The PDK used here is ASAP7 with modified .lib files: the timing, capacitance and power values were changed, while the .lef, .gds and wire RC files are unchanged. All results below are for the modified .lib, and differ from what the original PDK gives.

<file path="src/rtl/vga_pkg.sv">
// rtl/vga_pkg.sv - shared 640x480@60 raster constants, counter type and window helpers
package vga_pkg;

    localparam int CNT_W = 10;

    localparam int H_ACTIVE_DEF = 640;
    localparam int H_FRONT_DEF  = 16;
    localparam int H_SYNC_DEF   = 96;
    localparam int H_BACK_DEF   = 48;

    localparam int V_ACTIVE_DEF = 480;
    localparam int V_FRONT_DEF  = 10;
    localparam int V_SYNC_DEF   = 2;
    localparam int V_BACK_DEF   = 33;

    localparam bit SYNC_POL_DEF = 1'b0;

    typedef logic [CNT_W-1:0] cnt_t;

    function automatic int span_total(input int active, input int front,
                                      input int sync, input int back);
        return active + front + sync + back;
    endfunction

    localparam int H_TOTAL_DEF = span_total(H_ACTIVE_DEF, H_FRONT_DEF, H_SYNC_DEF, H_BACK_DEF);
    localparam int V_TOTAL_DEF = span_total(V_ACTIVE_DEF, V_FRONT_DEF, V_SYNC_DEF, V_BACK_DEF);

    // Half-open window [lo, lo+len) on a raster counter.
    function automatic logic in_span(input cnt_t v, input int lo, input int len);
        return (int'(v) >= lo) && (int'(v) < lo + len);
    endfunction

endpackage

</file>
<file path="src/rtl/sync2.sv">
// rtl/sync2.sv - two-flop single-bit synchroniser with asynchronous active-low clear
module sync2 (
    input  logic clk,
    input  logic rst_n,
    input  logic d,
    output logic q
);

    logic meta_q;
    logic sync_q;

    always_ff @(posedge clk or negedge rst_n) begin
        if (!rst_n) begin
            meta_q <= 1'b0;
            sync_q <= 1'b0;
        end else begin
            meta_q <= d;
            sync_q <= meta_q;
        end
    end

    assign q = sync_q;

endmodule

</file>
<file path="src/rtl/vga_timing.sv">
// rtl/vga_timing.sv - VGA raster timing generator gated by a synchronised PLL lock
module vga_timing
    import vga_pkg::*;
#(
    parameter int H_ACTIVE = H_ACTIVE_DEF,
    parameter int H_FRONT  = H_FRONT_DEF,
    parameter int H_SYNC   = H_SYNC_DEF,
    parameter int H_BACK   = H_BACK_DEF,
    parameter int V_ACTIVE = V_ACTIVE_DEF,
    parameter int V_FRONT  = V_FRONT_DEF,
    parameter int V_SYNC   = V_SYNC_DEF,
    parameter int V_BACK   = V_BACK_DEF,
    parameter bit SYNC_POL = SYNC_POL_DEF
) (
    input  logic             clk,
    input  logic             rst,
    input  logic             pix_clk_lock,
    output logic             hsync,
    output logic             vsync,
    output logic             de,
    output logic [CNT_W-1:0] x,
    output logic [CNT_W-1:0] y,
    output logic             line_start,
    output logic             frame_start
);

    localparam int H_TOTAL  = span_total(H_ACTIVE, H_FRONT, H_SYNC, H_BACK);
    localparam int V_TOTAL  = span_total(V_ACTIVE, V_FRONT, V_SYNC, V_BACK);
    localparam int HS_START = H_ACTIVE + H_FRONT;
    localparam int VS_START = V_ACTIVE + V_FRONT;
    localparam bit SYNC_IDLE = ~SYNC_POL;

    logic lock_s;

    sync2 u_lock_sync (
        .clk   (clk),
        .rst_n (rst),
        .d     (pix_clk_lock),
        .q     (lock_s)
    );

    cnt_t h_cnt_q, h_cnt_d;
    cnt_t v_cnt_q, v_cnt_d;
    logic h_wrap, v_wrap;

    logic hsync_q, hsync_d;
    logic vsync_q, vsync_d;
    logic de_q, de_d;
    cnt_t x_q, x_d;
    cnt_t y_q, y_d;
    logic line_start_q, line_start_d;
    logic frame_start_q, frame_start_d;

    always_comb begin
        h_wrap  = (h_cnt_q == cnt_t'(H_TOTAL - 1));
        v_wrap  = (v_cnt_q == cnt_t'(V_TOTAL - 1));
        h_cnt_d = '0;
        v_cnt_d = '0;
        if (lock_s) begin
            h_cnt_d = h_wrap ? '0 : h_cnt_q + cnt_t'(1);
            v_cnt_d = v_cnt_q;
            if (h_wrap) begin
                v_cnt_d = v_wrap ? '0 : v_cnt_q + cnt_t'(1);
            end
        end
    end

    // Outputs decode the pre-increment counters, so they trail the counters by one clock.
    always_comb begin
        de_d          = lock_s && in_span(h_cnt_q, 0, H_ACTIVE) && in_span(v_cnt_q, 0, V_ACTIVE);
        hsync_d       = (lock_s && in_span(h_cnt_q, HS_START, H_SYNC)) ? SYNC_POL : SYNC_IDLE;
        vsync_d       = (lock_s && in_span(v_cnt_q, VS_START, V_SYNC)) ? SYNC_POL : SYNC_IDLE;
        x_d           = de_d ? h_cnt_q : '0;
        y_d           = de_d ? v_cnt_q : '0;
        line_start_d  = de_d && (h_cnt_q == '0);
        frame_start_d = line_start_d && (v_cnt_q == '0);
    end

    always_ff @(posedge clk or negedge rst) begin
        if (!rst) begin
            h_cnt_q       <= '0;
            v_cnt_q       <= '0;
            hsync_q       <= SYNC_IDLE;
            vsync_q       <= SYNC_IDLE;
            de_q          <= 1'b0;
            x_q           <= '0;
            y_q           <= '0;
            line_start_q  <= 1'b0;
            frame_start_q <= 1'b0;
        end else begin
            h_cnt_q       <= h_cnt_d;
            v_cnt_q       <= v_cnt_d;
            hsync_q       <= hsync_d;
            vsync_q       <= vsync_d;
            de_q          <= de_d;
            x_q           <= x_d;
            y_q           <= y_d;
            line_start_q  <= line_start_d;
            frame_start_q <= frame_start_d;
        end
    end

    assign hsync       = hsync_q;
    assign vsync       = vsync_q;
    assign de          = de_q;
    assign x           = x_q;
    assign y           = y_q;
    assign line_start  = line_start_q;
    assign frame_start = frame_start_q;

endmodule

</file>
<file path="config.mk">
export PLATFORM = asap7
export DESIGN_NAME = vga_timing
export DESIGN_NICKNAME = d
export VERILOG_FILES = /design/src/rtl/vga_pkg.sv /design/src/rtl/sync2.sv /design/src/rtl/vga_timing.sv
export SDC_FILE = /design/constraint.sdc
export NUM_CORES = 1
export LEC_CHECK = 0
export ABC_AREA = 1
export BUFFER_PORTS_ARGS = -buffer_cell BUFx2_ASAP7_75t_R
export CAP_MARGIN = 10
export CORE_UTILIZATION = 40
export CORNER = WC
export CTS_CLUSTER_SIZE = 40
export DETAILED_ROUTE_END_ITERATION = 16
export GPL_TIMING_DRIVEN = 1
export HOLD_SLACK_MARGIN = 3.0
export PLACE_DENSITY = 0.6
export SLEW_MARGIN = 20
export SYNTH_ARGS = -nofsm -noshare
export SYNTH_HDL_FRONTEND = slang
export SYNTH_SLANG_ARGS = --single-unit
export WC_NLDM_LIB_FILES = /design/modified/asap7sc7p5t_AO_RVT_SS_nldm_211120.lib /design/modified/asap7sc7p5t_INVBUF_RVT_SS_nldm_220122.lib /design/modified/asap7sc7p5t_OA_RVT_SS_nldm_211120.lib /design/modified/asap7sc7p5t_SIMPLE_RVT_SS_nldm_211120.lib /design/modified/asap7sc7p5t_SEQ_RVT_SS_nldm_220123.lib
</file>
<file path="constraint.sdc">
# times in ps, capacitances in fF
create_clock -name clk -period 440 [get_ports clk]
set_clock_uncertainty 15 [all_clocks]
set_input_delay 66 -clock clk [delete_from_list [all_inputs] [get_ports clk]]
set_output_delay 66 -clock clk [all_outputs]
set_load 3 [all_outputs]
</file>
<file path="asap7_excerpts/config.mk">
# From asap7/config.mk (excerpt)
# The design's config.mk overrides what is set with ?=.
export DONT_USE_CELLS          = *x1p*_ASAP7* *xp*_ASAP7*
export DONT_USE_CELLS          += SDF* ICG*
export IO_PLACER_H             ?= M4
export IO_PLACER_V             ?= M5
export PLACE_DENSITY ?= 0.60
export MIN_ROUTING_LAYER       ?= M2
export MIN_CLK_ROUTING_LAYER   ?= M4
export MAX_ROUTING_LAYER       ?= M7
</file>
<file path="asap7_excerpts/tech.lef">
# From asap7/lef/asap7_tech_1x_201209.lef (excerpt)
LAYER M2
  TYPE ROUTING ;
  DIRECTION HORIZONTAL ;
  WIDTH 0.018 ;
  PITCH 0.045 0.036 ;
END M2
LAYER M3
  TYPE ROUTING ;
  DIRECTION VERTICAL ;
  PITCH 0.036 ;
  WIDTH 0.018 ;
END M3
LAYER M4
  TYPE ROUTING ;
  DIRECTION HORIZONTAL ;
  PITCH 0.048 ;
  WIDTH 0.024 ;
END M4
LAYER M5
  TYPE ROUTING ;
  DIRECTION VERTICAL ;
  PITCH 0.048 ;
  WIDTH 0.024 ;
END M5
LAYER M6
  TYPE ROUTING ;
  DIRECTION HORIZONTAL ;
  PITCH 0.064 ;
  WIDTH 0.032 ;
END M6
LAYER M7
  TYPE ROUTING ;
  DIRECTION VERTICAL ;
  PITCH 0.064 ;
  WIDTH 0.032 ;
  TYPE ROUTING ;
  DIRECTION VERTICAL ;
END M7
# From asap7/lef/asap7sc7p5t_28_R_1x_220121a.lef (excerpt)
SITE asap7sc7p5t
  CLASS CORE ;
  SIZE 0.054 BY 0.270 ;
END asap7sc7p5t
</file>
<file path="asap7_excerpts/setRC.tcl">
# From asap7/setRC.tcl (excerpt)
# Resistance in kohm and capacitance in fF, per um of wire. Final timing uses extracted values instead.
set_layer_rc -layer M2 -resistance 4.62311E-02 -capacitance 1.84542E-01
set_layer_rc -layer M3 -resistance 3.63251E-02 -capacitance 1.53955E-01
set_layer_rc -layer M4 -resistance 2.03083E-02 -capacitance 1.89434E-01
set_layer_rc -layer M5 -resistance 1.93005E-02 -capacitance 1.71593E-01
set_layer_rc -layer M6 -resistance 1.18619E-02 -capacitance 1.76146E-01
set_layer_rc -layer M7 -resistance 1.25311E-02 -capacitance 1.47030E-01
set_wire_rc -signal -resistance 3.23151E-02 -capacitance 1.73323E-01
set_wire_rc -clock -resistance 5.13971E-02 -capacitance 1.44549E-01
</file>
<file path="asap7_excerpts/modified/cells.lib">
/* Modified .lib (not the original ASAP7 values) */
/* Excerpt of the modified library that the flow read. It holds, for a selection of cell families,
   the type with the most total area after synthesis of run 1. Some cells of the worst setup path
   after synthesis of run 1 are included. Delay tables are given for some arcs of that path, cut to
   the rows and columns near its slews and loads. Where several tables fit an arc's edges, the
   slowest sets its delay; tables that set no delay on this path are left out. Further tables are
   examples, with their first few index points only. All files have the units and conditions of the
   first. Other cells, attributes and tables are omitted. */
/* /design/modified/asap7sc7p5t_AO_RVT_SS_nldm_211120.lib (modified) */
library (asap7sc7p5t_AO_RVT_SS_nldm_211120) {
  delay_model : table_lookup;
  capacitive_load_unit (1,ff);
  leakage_power_unit : "1pW";
  time_unit : "1ps";
  voltage_unit : "1V";
  input_threshold_pct_fall : 50;
  input_threshold_pct_rise : 50;
  nom_voltage : 0.63;
  output_threshold_pct_fall : 50;
  output_threshold_pct_rise : 50;
  slew_lower_threshold_pct_fall : 10;
  slew_lower_threshold_pct_rise : 10;
  slew_upper_threshold_pct_fall : 90;
  slew_upper_threshold_pct_rise : 90;
  lu_table_template (delay_template_7x7_x1) {
    variable_1 : input_net_transition;
    variable_2 : total_output_net_capacitance;
  }
  cell (AO21x1_ASAP7_75t_R) {
    area : 0.08748;
    leakage_power () {
      value : 1659.39;
    }
    pin (Y) {
      direction : output;
      function : "(A1 * A2) + (B)";
      timing () {
        related_pin : "A1";
        timing_sense : positive_unate;
        timing_type : combinational;
        cell_rise (delay_template_7x7_x1) {
          index_1 ("5, 10, 20");
          index_2 ("0.72, 1.44");
          values ( \
            "26.2475, 31.8328", \
            "27.5907, 33.1793", \
            "30.1886, 35.7407" \
          );
        }
      }
    }
    pin (A1) {
      direction : input;
      capacitance : 0.463055;
    }
    pin (A2) {
      direction : input;
      capacitance : 0.475427;
    }
    pin (B) {
      direction : input;
      capacitance : 0.476227;
    }
  }
}
/* /design/modified/asap7sc7p5t_INVBUF_RVT_SS_nldm_220122.lib (modified) */
library (asap7sc7p5t_INVBUF_RVT_SS_nldm_211120) {
  lu_table_template (delay_template_7x7_x1) {
    variable_1 : input_net_transition;
    variable_2 : total_output_net_capacitance;
  }
  cell (BUFx6f_ASAP7_75t_R) {
    area : 0.1458;
    leakage_power () {
      value : 3394.63;
    }
    pin (Y) {
      direction : output;
      function : "A";
      timing () {
        related_pin : "A";
        timing_sense : positive_unate;
        timing_type : combinational;
        cell_rise (delay_template_7x7_x1) {
          index_1 ("20, 40");
          index_2 ("2.88, 5.76, 11.52, 23.04");
          values ( \
            "22.1768, 25.3695, 31.0336, 41.8312", \
            "27.7774, 30.9499, 36.6955, 47.4855" \
          );
        }
      }
    }
    pin (A) {
      direction : input;
      capacitance : 1.23116;
    }
  }
  cell (INVx1_ASAP7_75t_R) {
    area : 0.04374;
    leakage_power () {
      value : 516.225;
    }
    pin (Y) {
      direction : output;
      function : "!A";
      timing () {
        related_pin : "A";
        timing_sense : negative_unate;
        timing_type : combinational;
        cell_rise (delay_template_7x7_x1) {
          index_1 ("5, 10, 20");
          index_2 ("0.72, 1.44");
          values ( \
            "13.4136, 19.7415", \
            "15.8024, 22.1739", \
            "20.5335, 27.0389" \
          );
        }
      }
    }
    pin (A) {
      direction : input;
      capacitance : 0.758183;
    }
  }
}
/* /design/modified/asap7sc7p5t_OA_RVT_SS_nldm_211120.lib (modified) */
library (asap7sc7p5t_OA_RVT_SS_nldm_211120) {
  lu_table_template (delay_template_7x7_x1) {
    variable_1 : input_net_transition;
    variable_2 : total_output_net_capacitance;
  }
  cell (OAI21x1_ASAP7_75t_R) {
    area : 0.11664;
    leakage_power () {
      value : 2195.59;
    }
    pin (Y) {
      direction : output;
      function : "(!A1 * !A2) + (!B)";
      timing () {
        related_pin : "B";
        timing_sense : negative_unate;
        timing_type : combinational;
        when : "(!A1 * A2)";
        cell_rise (delay_template_7x7_x1) {
          index_1 ("20, 40");
          index_2 ("0.72, 1.44");
          values ( \
            "10.5016, 12.8788", \
            "13.8625, 17.1826" \
          );
        }
      }
    }
    pin (A1) {
      direction : input;
      capacitance : 1.14135;
    }
    pin (A2) {
      direction : input;
      capacitance : 0.970547;
    }
    pin (B) {
      direction : input;
      capacitance : 1.29599;
    }
  }
}
/* /design/modified/asap7sc7p5t_SIMPLE_RVT_SS_nldm_211120.lib (modified) */
library (asap7sc7p5t_SIMPLE_RVT_SS_nldm_211120) {
  lu_table_template (delay_template_7x7_x1) {
    variable_1 : input_net_transition;
    variable_2 : total_output_net_capacitance;
  }
  power_lut_template (power_template_7x7_x1) {
    variable_1 : input_transition_time;
    variable_2 : total_output_net_capacitance;
  }
  cell (AND2x2_ASAP7_75t_R) {
    area : 0.08748;
    leakage_power () {
      value : 2032.61;
    }
    pin (Y) {
      direction : output;
      function : "(A * B)";
      internal_power () {
        related_pin : "B";
        rise_power (power_template_7x7_x1) {
          index_1 ("5, 10");
          index_2 ("1.44, 2.88");
          values ( \
            "0.141625, 0.147796", \
            "0.139893, 0.145655" \
          );
        }
      }
    }
    pin (A) {
      direction : input;
      capacitance : 0.563845;
    }
    pin (B) {
      direction : input;
      capacitance : 0.617889;
    }
  }
  cell (AND3x1_ASAP7_75t_R) {
    area : 0.08748;
    pin (Y) {
      direction : output;
      function : "(A * B * C)";
      timing () {
        related_pin : "A";
        timing_sense : positive_unate;
        timing_type : combinational;
        cell_rise (delay_template_7x7_x1) {
          index_1 ("20, 40, 80");
          index_2 ("0.72, 1.44");
          values ( \
            "32.0186, 37.184", \
            "37.1757, 42.3248", \
            "45.1036, 50.3936" \
          );
        }
      }
    }
    pin (A) {
      direction : input;
      capacitance : 0.691322;
    }
    pin (B) {
      direction : input;
      capacitance : 0.644028;
    }
    pin (C) {
      direction : input;
      capacitance : 0.643032;
    }
  }
  cell (NAND2x1_ASAP7_75t_R) {
    area : 0.08748;
    leakage_power () {
      value : 1183.08;
    }
    pin (Y) {
      direction : output;
      function : "(!A) + (!B)";
      timing () {
        related_pin : "B";
        timing_sense : negative_unate;
        timing_type : combinational;
        cell_fall (delay_template_7x7_x1) {
          index_1 ("80, 160, 320");
          index_2 ("0.72, 1.44");
          values ( \
            "22.7833, 29.7636", \
            "28.6566, 38.4121", \
            "34.9965, 48.2965" \
          );
        }
      }
      internal_power () {
        related_pin : "B";
        rise_power (power_template_7x7_x1) {
          index_1 ("5, 10, 20");
          index_2 ("0.72, 1.44, 2.88");
          values ( \
            "0.136254, 0.140516, 0.143616", \
            "0.130658, 0.135994, 0.13969", \
            "0.126313, 0.129191, 0.134579" \
          );
        }
      }
    }
    pin (A) {
      direction : input;
      capacitance : 0.82316;
    }
    pin (B) {
      direction : input;
      capacitance : 0.822755;
    }
  }
  cell (NOR2x1_ASAP7_75t_R) {
    area : 0.08748;
    leakage_power () {
      value : 1068.5;
    }
    pin (Y) {
      direction : output;
      function : "(!A * !B)";
    }
    pin (A) {
      direction : input;
      capacitance : 1.03423;
    }
    pin (B) {
      direction : input;
      capacitance : 1.05122;
    }
  }
  cell (NOR2x2_ASAP7_75t_R) {
    area : 0.1458;
    pin (Y) {
      direction : output;
      function : "(!A * !B)";
      timing () {
        related_pin : "B";
        timing_sense : negative_unate;
        timing_type : combinational;
        cell_rise (delay_template_7x7_x1) {
          index_1 ("40, 80");
          index_2 ("2.88, 5.76");
          values ( \
            "32.2214, 44.2024", \
            "40.6777, 56.7712" \
          );
        }
      }
    }
    pin (A) {
      direction : input;
      capacitance : 1.99114;
    }
    pin (B) {
      direction : input;
      capacitance : 2.11994;
    }
  }
  cell (OR3x1_ASAP7_75t_R) {
    area : 0.08748;
    leakage_power () {
      value : 841.218;
    }
    pin (Y) {
      direction : output;
      function : "(A) + (B) + (C)";
      timing () {
        related_pin : "A";
        timing_sense : positive_unate;
        timing_type : combinational;
        cell_rise (delay_template_7x7_x1) {
          index_1 ("5, 10, 20");
          index_2 ("0.72, 1.44");
          values ( \
            "28.1062, 35.2264", \
            "30.6542, 37.8095", \
            "35.7355, 42.8529" \
          );
        }
      }
    }
    pin (A) {
      direction : input;
      capacitance : 0.593113;
    }
    pin (B) {
      direction : input;
      capacitance : 0.551775;
    }
    pin (C) {
      direction : input;
      capacitance : 0.552338;
    }
  }
  cell (TIEHIx1_ASAP7_75t_R) {
    area : 0.04374;
    leakage_power () {
      value : 0.733538;
    }
    pin (H) {
      direction : output;
      function : "1";
    }
  }
  cell (XOR2x2_ASAP7_75t_R) {
    area : 0.16038;
    leakage_power () {
      value : 2336.99;
    }
    pin (Y) {
      direction : output;
      function : "(A * !B) + (!A * B)";
      timing () {
        related_pin : "A";
        timing_sense : positive_unate;
        timing_type : combinational;
        when : "!B";
        cell_rise (delay_template_7x7_x1) {
          index_1 ("5, 10");
          index_2 ("1.44, 2.88");
          values ( \
            "29.1569, 34.5461", \
            "30.4426, 35.8203" \
          );
        }
      }
    }
    pin (A) {
      direction : input;
      capacitance : 0.79642;
    }
    pin (B) {
      direction : input;
      capacitance : 0.847087;
    }
  }
}
/* /design/modified/asap7sc7p5t_SEQ_RVT_SS_nldm_220123.lib (modified) */
library (asap7sc7p5t_SEQ_RVT_SS_nldm_220123) {
  lu_table_template (delay_template_7x7) {
    variable_1 : input_net_transition;
    variable_2 : total_output_net_capacitance;
  }
  power_lut_template (passive_power_template_7x1) {
    variable_1 : input_transition_time;
  }
  cell (DFFASRHQNx1_ASAP7_75t_R) {
    area : 0.37908;
    leakage_power () {
      value : 2843.12;
    }
    pin (QN) {
      direction : output;
      function : "IQN";
      timing () {
        related_pin : "CLK";
        timing_sense : non_unate;
        timing_type : rising_edge;
        cell_fall (delay_template_7x7) {
          index_1 ("5, 10, 20");
          index_2 ("2.88, 5.76, 11.52");
          values ( \
            "94.5435, 113.244, 142.97", \
            "96.2325, 114.92, 144.679", \
            "99.584, 118.28, 148.021" \
          );
        }
      }
    }
    pin (CLK) {
      direction : input;
      capacitance : 0.555497;
      internal_power () {
        when : "(!D * !RESETN * !SETN * !QN)";
        rise_power (passive_power_template_7x1) {
          index_1 ("5, 10");
          values ( \
            "0.210145, 0.208589" \
          );
        }
      }
    }
    pin (D) {
      direction : input;
      capacitance : 0.675598;
    }
    pin (RESETN) {
      direction : input;
      capacitance : 0.901152;
    }
    pin (SETN) {
      direction : input;
      capacitance : 1.3138;
    }
    ff (IQN,IQNN) {
      clear : "!SETN";
      clocked_on : "CLK";
      next_state : "!D";
      preset : "!RESETN";
    }
  }
}
</file>
(results with the modified .lib)
=== Use of the excerpt's cells after synthesis of run 1 ===
{| class="wikitable"
|+ Cells by type
! cell !! count !! total area (um2)
|-
| DFFASRHQNx1 || 46 || 17.438
|-
| AND2x2 || 29 || 2.537
|-
| NAND2x1 || 23 || 2.012
|-
| INVx1 || 44 || 1.925
|-
| OAI21x1 || 12 || 1.400
|-
| AND3x1 || 15 || 1.312
|-
| XOR2x2 || 7 || 1.123
|-
| NOR2x1 || 9 || 0.787
|-
| BUFx6f || 4 || 0.583
|-
| AO21x1 || 6 || 0.525
|-
| NOR2x2 || 2 || 0.292
|-
| OR3x1 || 3 || 0.262
|-
| TIEHIx1 || 1 || 0.044
|-
| types not in the excerpt (17) || 27 || 3.383
|-
| all cells || 228 || 33.621
|}

=== Slew, load and delay along the worst setup path after synthesis of run 1 ===
OpenSTA, ideal clock, no wires.

* Path kind: reg-to-reg
* Launch clock arrival: 0.0 ps

{| class="wikitable"
|+ Arc by arc
! cell !! timing arc !! edges !! slew at the input (ps) !! load capacitance (fF) !! arc delay (ps)
|-
| DFFASRHQNx1 || CLK -> QN || rise -> fall || 0.0 || 4.04 || 100.4
|-
| NOR2x2 || B -> Y || fall -> rise || 64.6 || 3.27 || 39.4
|-
| AND3x1 || A -> Y || rise -> rise || 51.6 || 1.23 || 43.2
|-
| BUFx6f || A -> Y || rise -> rise || 24.6 || 8.03 || 28.9
|-
| NAND3x2 || A -> Y || rise -> fall || 21.5 || 2.43 || 17.5
|-
| NAND2x1 || B -> Y || fall -> rise || 24.6 || 5.84 || 53.3
|-
| NAND2x1 || B -> Y || rise -> fall || 94.5 || 1.30 || 29.8
|-
| OAI21x1 || B -> Y || fall -> rise || 35.2 || 0.68 || 12.9
|}

* Arrival time: 325.3 ps
* Data required time: 390.3 ps
* Path slack: 64.9 ps

(results with the modified .lib)
==> results of run 1 <==
[cell families (layout without fill, tap and decap cells)]
family | count (synthesis) | after routing
buf+inv | 53 | 98
compound gates | 25 | 25
simple gates | 95 | 95
other cells | 2 | 47
xor+xnor | 7 | 7
flops | 46 | 46
[registers in the layout, summed over array words and instances (netlist names)]
signal              count
hsync                   1
frame_start             1
u_lock_sync.q           1
line_start              1
y                       9
de                      1
vsync                   1
u_lock_sync.meta_q      1
v_cnt_q                10
x                      10
h_cnt_q                10
[per-layer routing]
metal / GRT usage / share of wire / routed length, um / up-vias
M7: 0 / 0 / 0 / -
M3: 0.120 / 0.50 / 268 / 73
M4: 0.0166 / 0.071 / 38 / 19
M5: 0.0185 / 0.028 / 15 / 0
M6: 0 / 0 / 0 / 0
M2: 0.125 / 0.40 / 216 / 1122
M1: - / - / - / 818
[worst min-delay path, delay by kind of cell]
family	cells	cell delay [ps]
buf+inv	4	88
[placed cells by master (no fill, tap or decap)]
cell and n:
AND2x2 29, AND2x4 1, AND3x1 15, AND3x2 1, AND4x1 2, AND4x2 1, AND5x1 2, AO21x1 6
AOI21x1 2, BUFx2 49, DFFASRHQNx1 46, INVx1 44, INVx2 2, INVx4 1, INVx5 2, NAND2x1 23
NAND2x2 3, NAND3x1 2, NAND3x2 1, NOR2x1 9, NOR2x2 2, NOR3x1 1, OA21x2 5, OAI21x1 12
OR3x1 3, TIEHIx1 46, TIELOx1 1, XOR2x2 7
[worst max path at each step]
stage / start / end / slack [ps] / cells after the start
floorplan: h_cnt_q[0]$_DFF_PN0_ / v_cnt_q[4]$_DFFE_PN0P_ / 65 / 7
global route: h_cnt_q[0]$_DFF_PN0_ / h_cnt_q[5]$_DFF_PN0_ / 22 / 6
detailed placement: h_cnt_q[0]$_DFF_PN0_ / h_cnt_q[5]$_DFF_PN0_ / 47 / 6
global placement: h_cnt_q[0]$_DFF_PN0_ / h_cnt_q[5]$_DFF_PN0_ / 54 / 6
CTS: h_cnt_q[0]$_DFF_PN0_ / h_cnt_q[5]$_DFF_PN0_ / 32 / 6
finish: h_cnt_q[0]$_DFF_PN0_ / h_cnt_q[5]$_DFF_PN0_ / 32 / 6
[cell type report]
class	instances	area (um2)	share of cell area
Timing Repair Buffer	44	3.21	0.0795
Clock inverter	3	0.248	0.00615
Multi-Input combinational cell	127	13.0	0.322
Tie cell	47	2.06	0.0510
Sequential cell	46	17.4	0.432
Clock buffer	5	0.365	0.00904
Inverter	46	2.08	0.0517
Tap cell	66	1.92	0.0477
[through the flow]
stage	std cells	hold slack, ps	worst slack, ps	power [W]
finish	384	18.0	31.8	0.000139
global route	384	16.9	22.4	0.000145
CTS	384	16.0	32.1	0.000141
floorplan	273	12.0	64.9	0.0000829
global placement	369	56.0	53.5	0.0000875
detailed placement	369	56.0	47.1	0.0000876
[power by group through the flow]
stage	Combinational, W	Clock (W)	Sequential, W
finish	0.0000232	0.0000529	0.0000631
floorplan	0.0000182	0	0.0000647
CTS	0.0000233	0.0000543	0.0000631
detailed placement	0.0000225	0	0.0000651
global route	0.0000248	0.0000565	0.0000633
global placement	0.0000224	0	0.0000650
[repair_timing]
| item | CTS | global route |
|---|---|---|
| hold buffers | 7 | 0 |
| hold endpoints to repair | 15 | 0 |
| setup buffers | 0 | 0 |
| gates resized for setup | 0 | 0 |
| setup endpoints to repair | 0 | 0 |
==> metrics.csv, run 1 <==
metric,value,unit
tightest_slew,121,ps
synth_seq_cells,46,
pwr_density_cell,3450,nW/um2
first_iter_violations,24,
drive_gt1_frac,0.327,
die_x,11.2,um
core_area,81.3,um2
post-route-min-period,408,ps
fin_crit_sh,0.928,
dr.pass1.iters,3,
yosys_warnings,1,
cp-start-kind,register,
crit_path_end_kind,register,
power.share.clock,0.380,
die_h,11.2,um
grt_start_max_net_pins,23,
cts_buffers,5,
grt_overflow,0,
synth_top_area_frac,0.519,
worst_ir_drop_vdd,0.00138,V
diodes,0,
cts.sink_count,46,
r2r_slack,32,ps
p_comb_frac,0.167,
synth.area.top_cells,"DFFASRHQNx1, AND2x2, NAND2x1",
ctsRootBufferMaster,BUFx2,
hp-class,input pin to asynchronous set/reset pin,
fillCellCount,457,
vias,2032,
wl_per_cell,1.40,um
htree_num_levels,2,
grt_pass1_vias,2003,
synthAdderAreaFrac,0,
finalNetCount,320,
p_int,0.0000823,W
rr_endpoint,h_cnt_q[5]$_DFF_PN0_,
synth_xor_area_frac,0.0334,
setup_viol,0,
yosys-top-cells-count,"DFFASRHQNx1, INVx1, AND2x2",
relSlewSlack,0.621,
clk_pin_slew,71,ps
critPathKind,register to register,
reg2regPathDepth,6,
yosys.area_share.simple,0.274,
seq_area_frac_synth,0.519,
cp_slowest_cell,DFFASRHQNx1,
cp_num_buf_inv,1,
start_util,0.413,
crit_arrival,445,ps
async_flop_share,1.00,
p_leak,335,nW
dpl-instance-area,39.2,um2
max_freq,2450,MHz
gp_congestion,0.520,
fin_tns_setup,0,ps
finalHoldViolCount,0,
dp_hpwl,418,um
drv_cap,0,
cpPeakStageDelay,125,ps
crit_path_frequent_cell,NOR2x2,
grt.total_usage,0.0573,
clockBufferDepth,2,
postLayoutCellArea,40.3,um2
power_switching,0.0000566,W
synth-compound-area-share,0.0794,
status,"complete, no violations",
critPathTopFamily,simple AND/OR/NAND/NOR gates,
switching_share,0.407,
seq_power_share,0.453,
netlist_area,33.6,um2
rsz0062_at_grt,false,
netlist_instances,228,
io_buffers,26,
synth_comb_area_leader,simple AND/OR/NAND/NOR gates,
dieArea,125,um2
post-route-util,0.496,
ant_nets,0,
ioPinCount,28,
synth.most_common_cell,DFFASRHQNx1,
cts_tree,built,
wl,539,um
synth_ff_type,DFFASRHQNx1,
yosysTopAreaCell,DFFASRHQNx1,
crit_fanout,5,
drv_slew,0,
rows,33,
clock_latency,78,ps
syn2layout_area_growth,19.9,%
r2r_start,h_cnt_q[0]$_DFF_PN0_,
grt_pass1_wl,922,um
post-route-drc-count,0,
viasPerCell,5.29,
avgSynthCellArea,0.147,um2
path_cells,NOR2x2 > AND3x1 > BUFx2 > NAND2x1 > XOR2x2 > NOR2x2,
required,477,ps
synth.distinct_cells,30,
Power figures use the tool's default switching activity.
==> inputs of run 2 (changes only) <==
--- a/config.mk
+++ b/config.mk
@@ -18,5 +18,7 @@
 export SLEW_MARGIN = 20
 export SYNTH_ARGS = -nofsm -noshare
 export SYNTH_HDL_FRONTEND = slang
+export SYNTH_HIERARCHICAL = 1
+export SYNTH_MINIMUM_KEEP_SIZE = 0
 export SYNTH_SLANG_ARGS = --single-unit
 export WC_NLDM_LIB_FILES = /design/modified/asap7sc7p5t_AO_RVT_SS_nldm_211120.lib /design/modified/asap7sc7p5t_INVBUF_RVT_SS_nldm_220122.lib /design/modified/asap7sc7p5t_OA_RVT_SS_nldm_211120.lib /design/modified/asap7sc7p5t_SIMPLE_RVT_SS_nldm_211120.lib /design/modified/asap7sc7p5t_SEQ_RVT_SS_nldm_220123.lib
(results with the modified .lib)
==> metrics.csv, run 2 <==
metric,value,unit,change
viasPerCell,5.31,,+0.30%
die_x,11.3,um,+1.2%
hp-class,input pin to asynchronous set/reset pin,,
io_buffers,26,,unchanged
dp_hpwl,410,um,-2.0%
rsz0062_at_grt,false,,
tightest_slew,154,ps,+32.6 ps
seq_area_frac_synth,0.504,,-0.0151
yosys_warnings,33,,+32
post-route-drc-count,0,,unchanged
fin_tns_setup,0,ps,unchanged
cts_tree,built,,
ctsRootBufferMaster,BUFx2,,
critPathKind,register to register,,
required,473,ps,-4 ps
drv_cap,0,,unchanged
grt_pass1_vias,1997,,-0.30%
synth_seq_cells,46,,unchanged
cp-start-kind,register,,
wl,529,um,-1.9%
crit_path_end_kind,register,,
ctsResizeCount,0,,unchanged
status,"complete, no violations",,
gp_congestion,0.540,,+4.0%
synth.distinct_cells,32,,+6.7%
finalPower,0.000138,W,-1.1%
dp_slack,34.7,ps,-12.3 ps
first_iter_violations,50,,+110%
core_area,84.8,um2,+4.2%
netlist_instances,230,,+0.88%
yosysTopAreaCell,DFFASRHQNx1,,
synth_top_area_frac,0.504,,-0.0151
dr.pass1.iters,3,,unchanged
syn2layout_area_growth,20.3,%,
clk_pin_slew,66,ps,-5 ps
cts_buffers,5,,unchanged
layout.cells.most_common,BUFx2,,
crit_arrival,448,ps,+3 ps
start_util,0.408,,-0.00498
netlist_area,34.6,um2,+3.0%
placed_cells,378,,+2.4%
max_freq,2410,MHz,-1.8%
synth_ff_type,DFFASRHQNx1,,
cts.sink_count,46,,unchanged
clock_latency,76,ps,-2 ps
finalHoldViolCount,0,,unchanged
relSlewSlack,0.519,,-0.102
post-cts-setup-buffer-count,0,,unchanged
ioPinCount,28,,unchanged
fillCellCount,445,,-2.6%
crit_fanout,10,,+5
yosys-top-cells-count,"DFFASRHQNx1, INVx1, NAND2x1",,
post-route-util,0.492,,-0.00439
p_leak,364,nW,+8.7%
worst_ir_drop_vdd,0.00145,V,+5.1%
dieArea,128,um2,+2.5%
grt_pass1_wl,914,um,-0.87%
grt_overflow,0,,unchanged
grt_start_max_net_pins,21,,-8.7%
htree_num_levels,2,,unchanged
setup_slack,24.4,ps,-7.33 ps
pwr_density_cell,3300,nW/um2,-4.3%
drive_gt1_frac,0.339,,+0.0115
layout_common_cells,"BUFx2, DFFASRHQNx1, TIEHIx1, INVx1, NAND2x1",,
diodes,0,,unchanged
vias,2070,,+1.9%
setup_viol,0,,unchanged
grt.total_usage,0.0551,,-0.00218
fin_crit_sh,0.944,,+0.0167
synth.most_common_cell,DFFASRHQNx1,,
ant_nets,0,,unchanged
drv_slew,0,,unchanged
avgSynthCellArea,0.151,um2,+2.1%
rows,34,,+3.0%
async_flop_share,1.00,,unchanged
finalNetCount,324,,+1.3%
final_cells,390,,+1.6%
clockBufferDepth,2,,unchanged
synth.area.top_cells,"DFFASRHQNx1, NAND2x1, INVx1",,
wl_per_cell,1.36,um,-3.4%
die_h,11.3,um,+1.2%
post-route-min-period,416,ps,+7.33 ps
[run 2: changes by cell type in the layout (fill, tap and decap cells not counted), moves of 2 or more]
cell / delta
NOR2x2: +4
INVx1: -6
AND2x4: +9
INVx3: +5
OAI21x1: +2
BUFx2: +3
NAND2x2: -2
NAND2x1: +2
AND2x2: -14
[run 2: layout make-up]
class,count,area [um2],share of cell area
tie cells,47,2.06,0.0493
clock buffers,6,0.437,0.0105
multi-input cells,127,13.7,0.330
repair buffers,48,3.59,0.0861
flip-flops and latches,46,17.4,0.418
inverters,46,2.26,0.0542
well taps,68,1.98,0.0476
clock inverters,2,0.160,0.00385
[run 2: worst paths after layout]
check	startpoint	endpoint	slack [ps]	cells after the start
max reg2reg	v_cnt_q[7]$_DFFE_PN0P_	x[5]$_DFF_PN0_	24	7
max in group asynchronous	rst	x[8]$_DFF_PN0_	281	3
min reg2reg	u_lock_sync/meta_q$_DFF_PN0_	u_lock_sync/q$_DFF_PN0_	62	1
min in group clk	pix_clk_lock	u_lock_sync/meta_q$_DFF_PN0_	28	4
min	rst	h_cnt_q[0]$_DFF_PN0_	5	2
max	v_cnt_q[7]$_DFFE_PN0P_	x[5]$_DFF_PN0_	24	7
[run 2: per-layer routing]
metal	track usage	wire, um
M2	0.127	213
M3	0.109	253
M4	0.0199	48
M5	0.0157	13
M6	0	0
M7	0	0
[run 2: worst max-delay path, cell delays in order, from the launching register on]
cell	delay, ps
DFFASRHQNx1	106
INVx3	34
NAND2x2	31
NOR2x2	35
INVx2	25
AND3x2	71
INVx5	46
NOR2x2	22
[run 2: kinds of logic (layout without fill, tap and decap cells)]
kind of cell,Yosys count,in the layout,synth area share
AOI/OAI and AO/OA,26,26,0.0817
xor gates and xnor gates,7,7,0.0324
buffers and inverters,54,102,0.0956
DFF,46,46,0.504
other,3,47,0.00379
and+or+nand+nor,94,94,0.283
[run 2: stage by stage]
stage | instance area (um2) | hold WS [ps]
6_report | 41.7 | 5.34
5_1_grt | 41.7 | 6.34
4_1_cts | 41.6 | 4.50
3_5_place_dp | 40.8 | 56.2
3_3_place_gp | 40.8 | 55.9
2_1_floorplan | 36.6 | 12.0
[run 2: where the power goes]
| group | internal, W | switching (W) |
|---|---|---|
| logic | 0.00000867 | 0.0000155 |
| registers | 0.0000607 | 0.00000211 |
| clock network | 0.0000131 | 0.0000372 |
[run 2: what timing repair did]
item	in CTS	in global routing
setup endpoints to repair	0	0
hold endpoints to repair	17	1
hold buffers	3	1
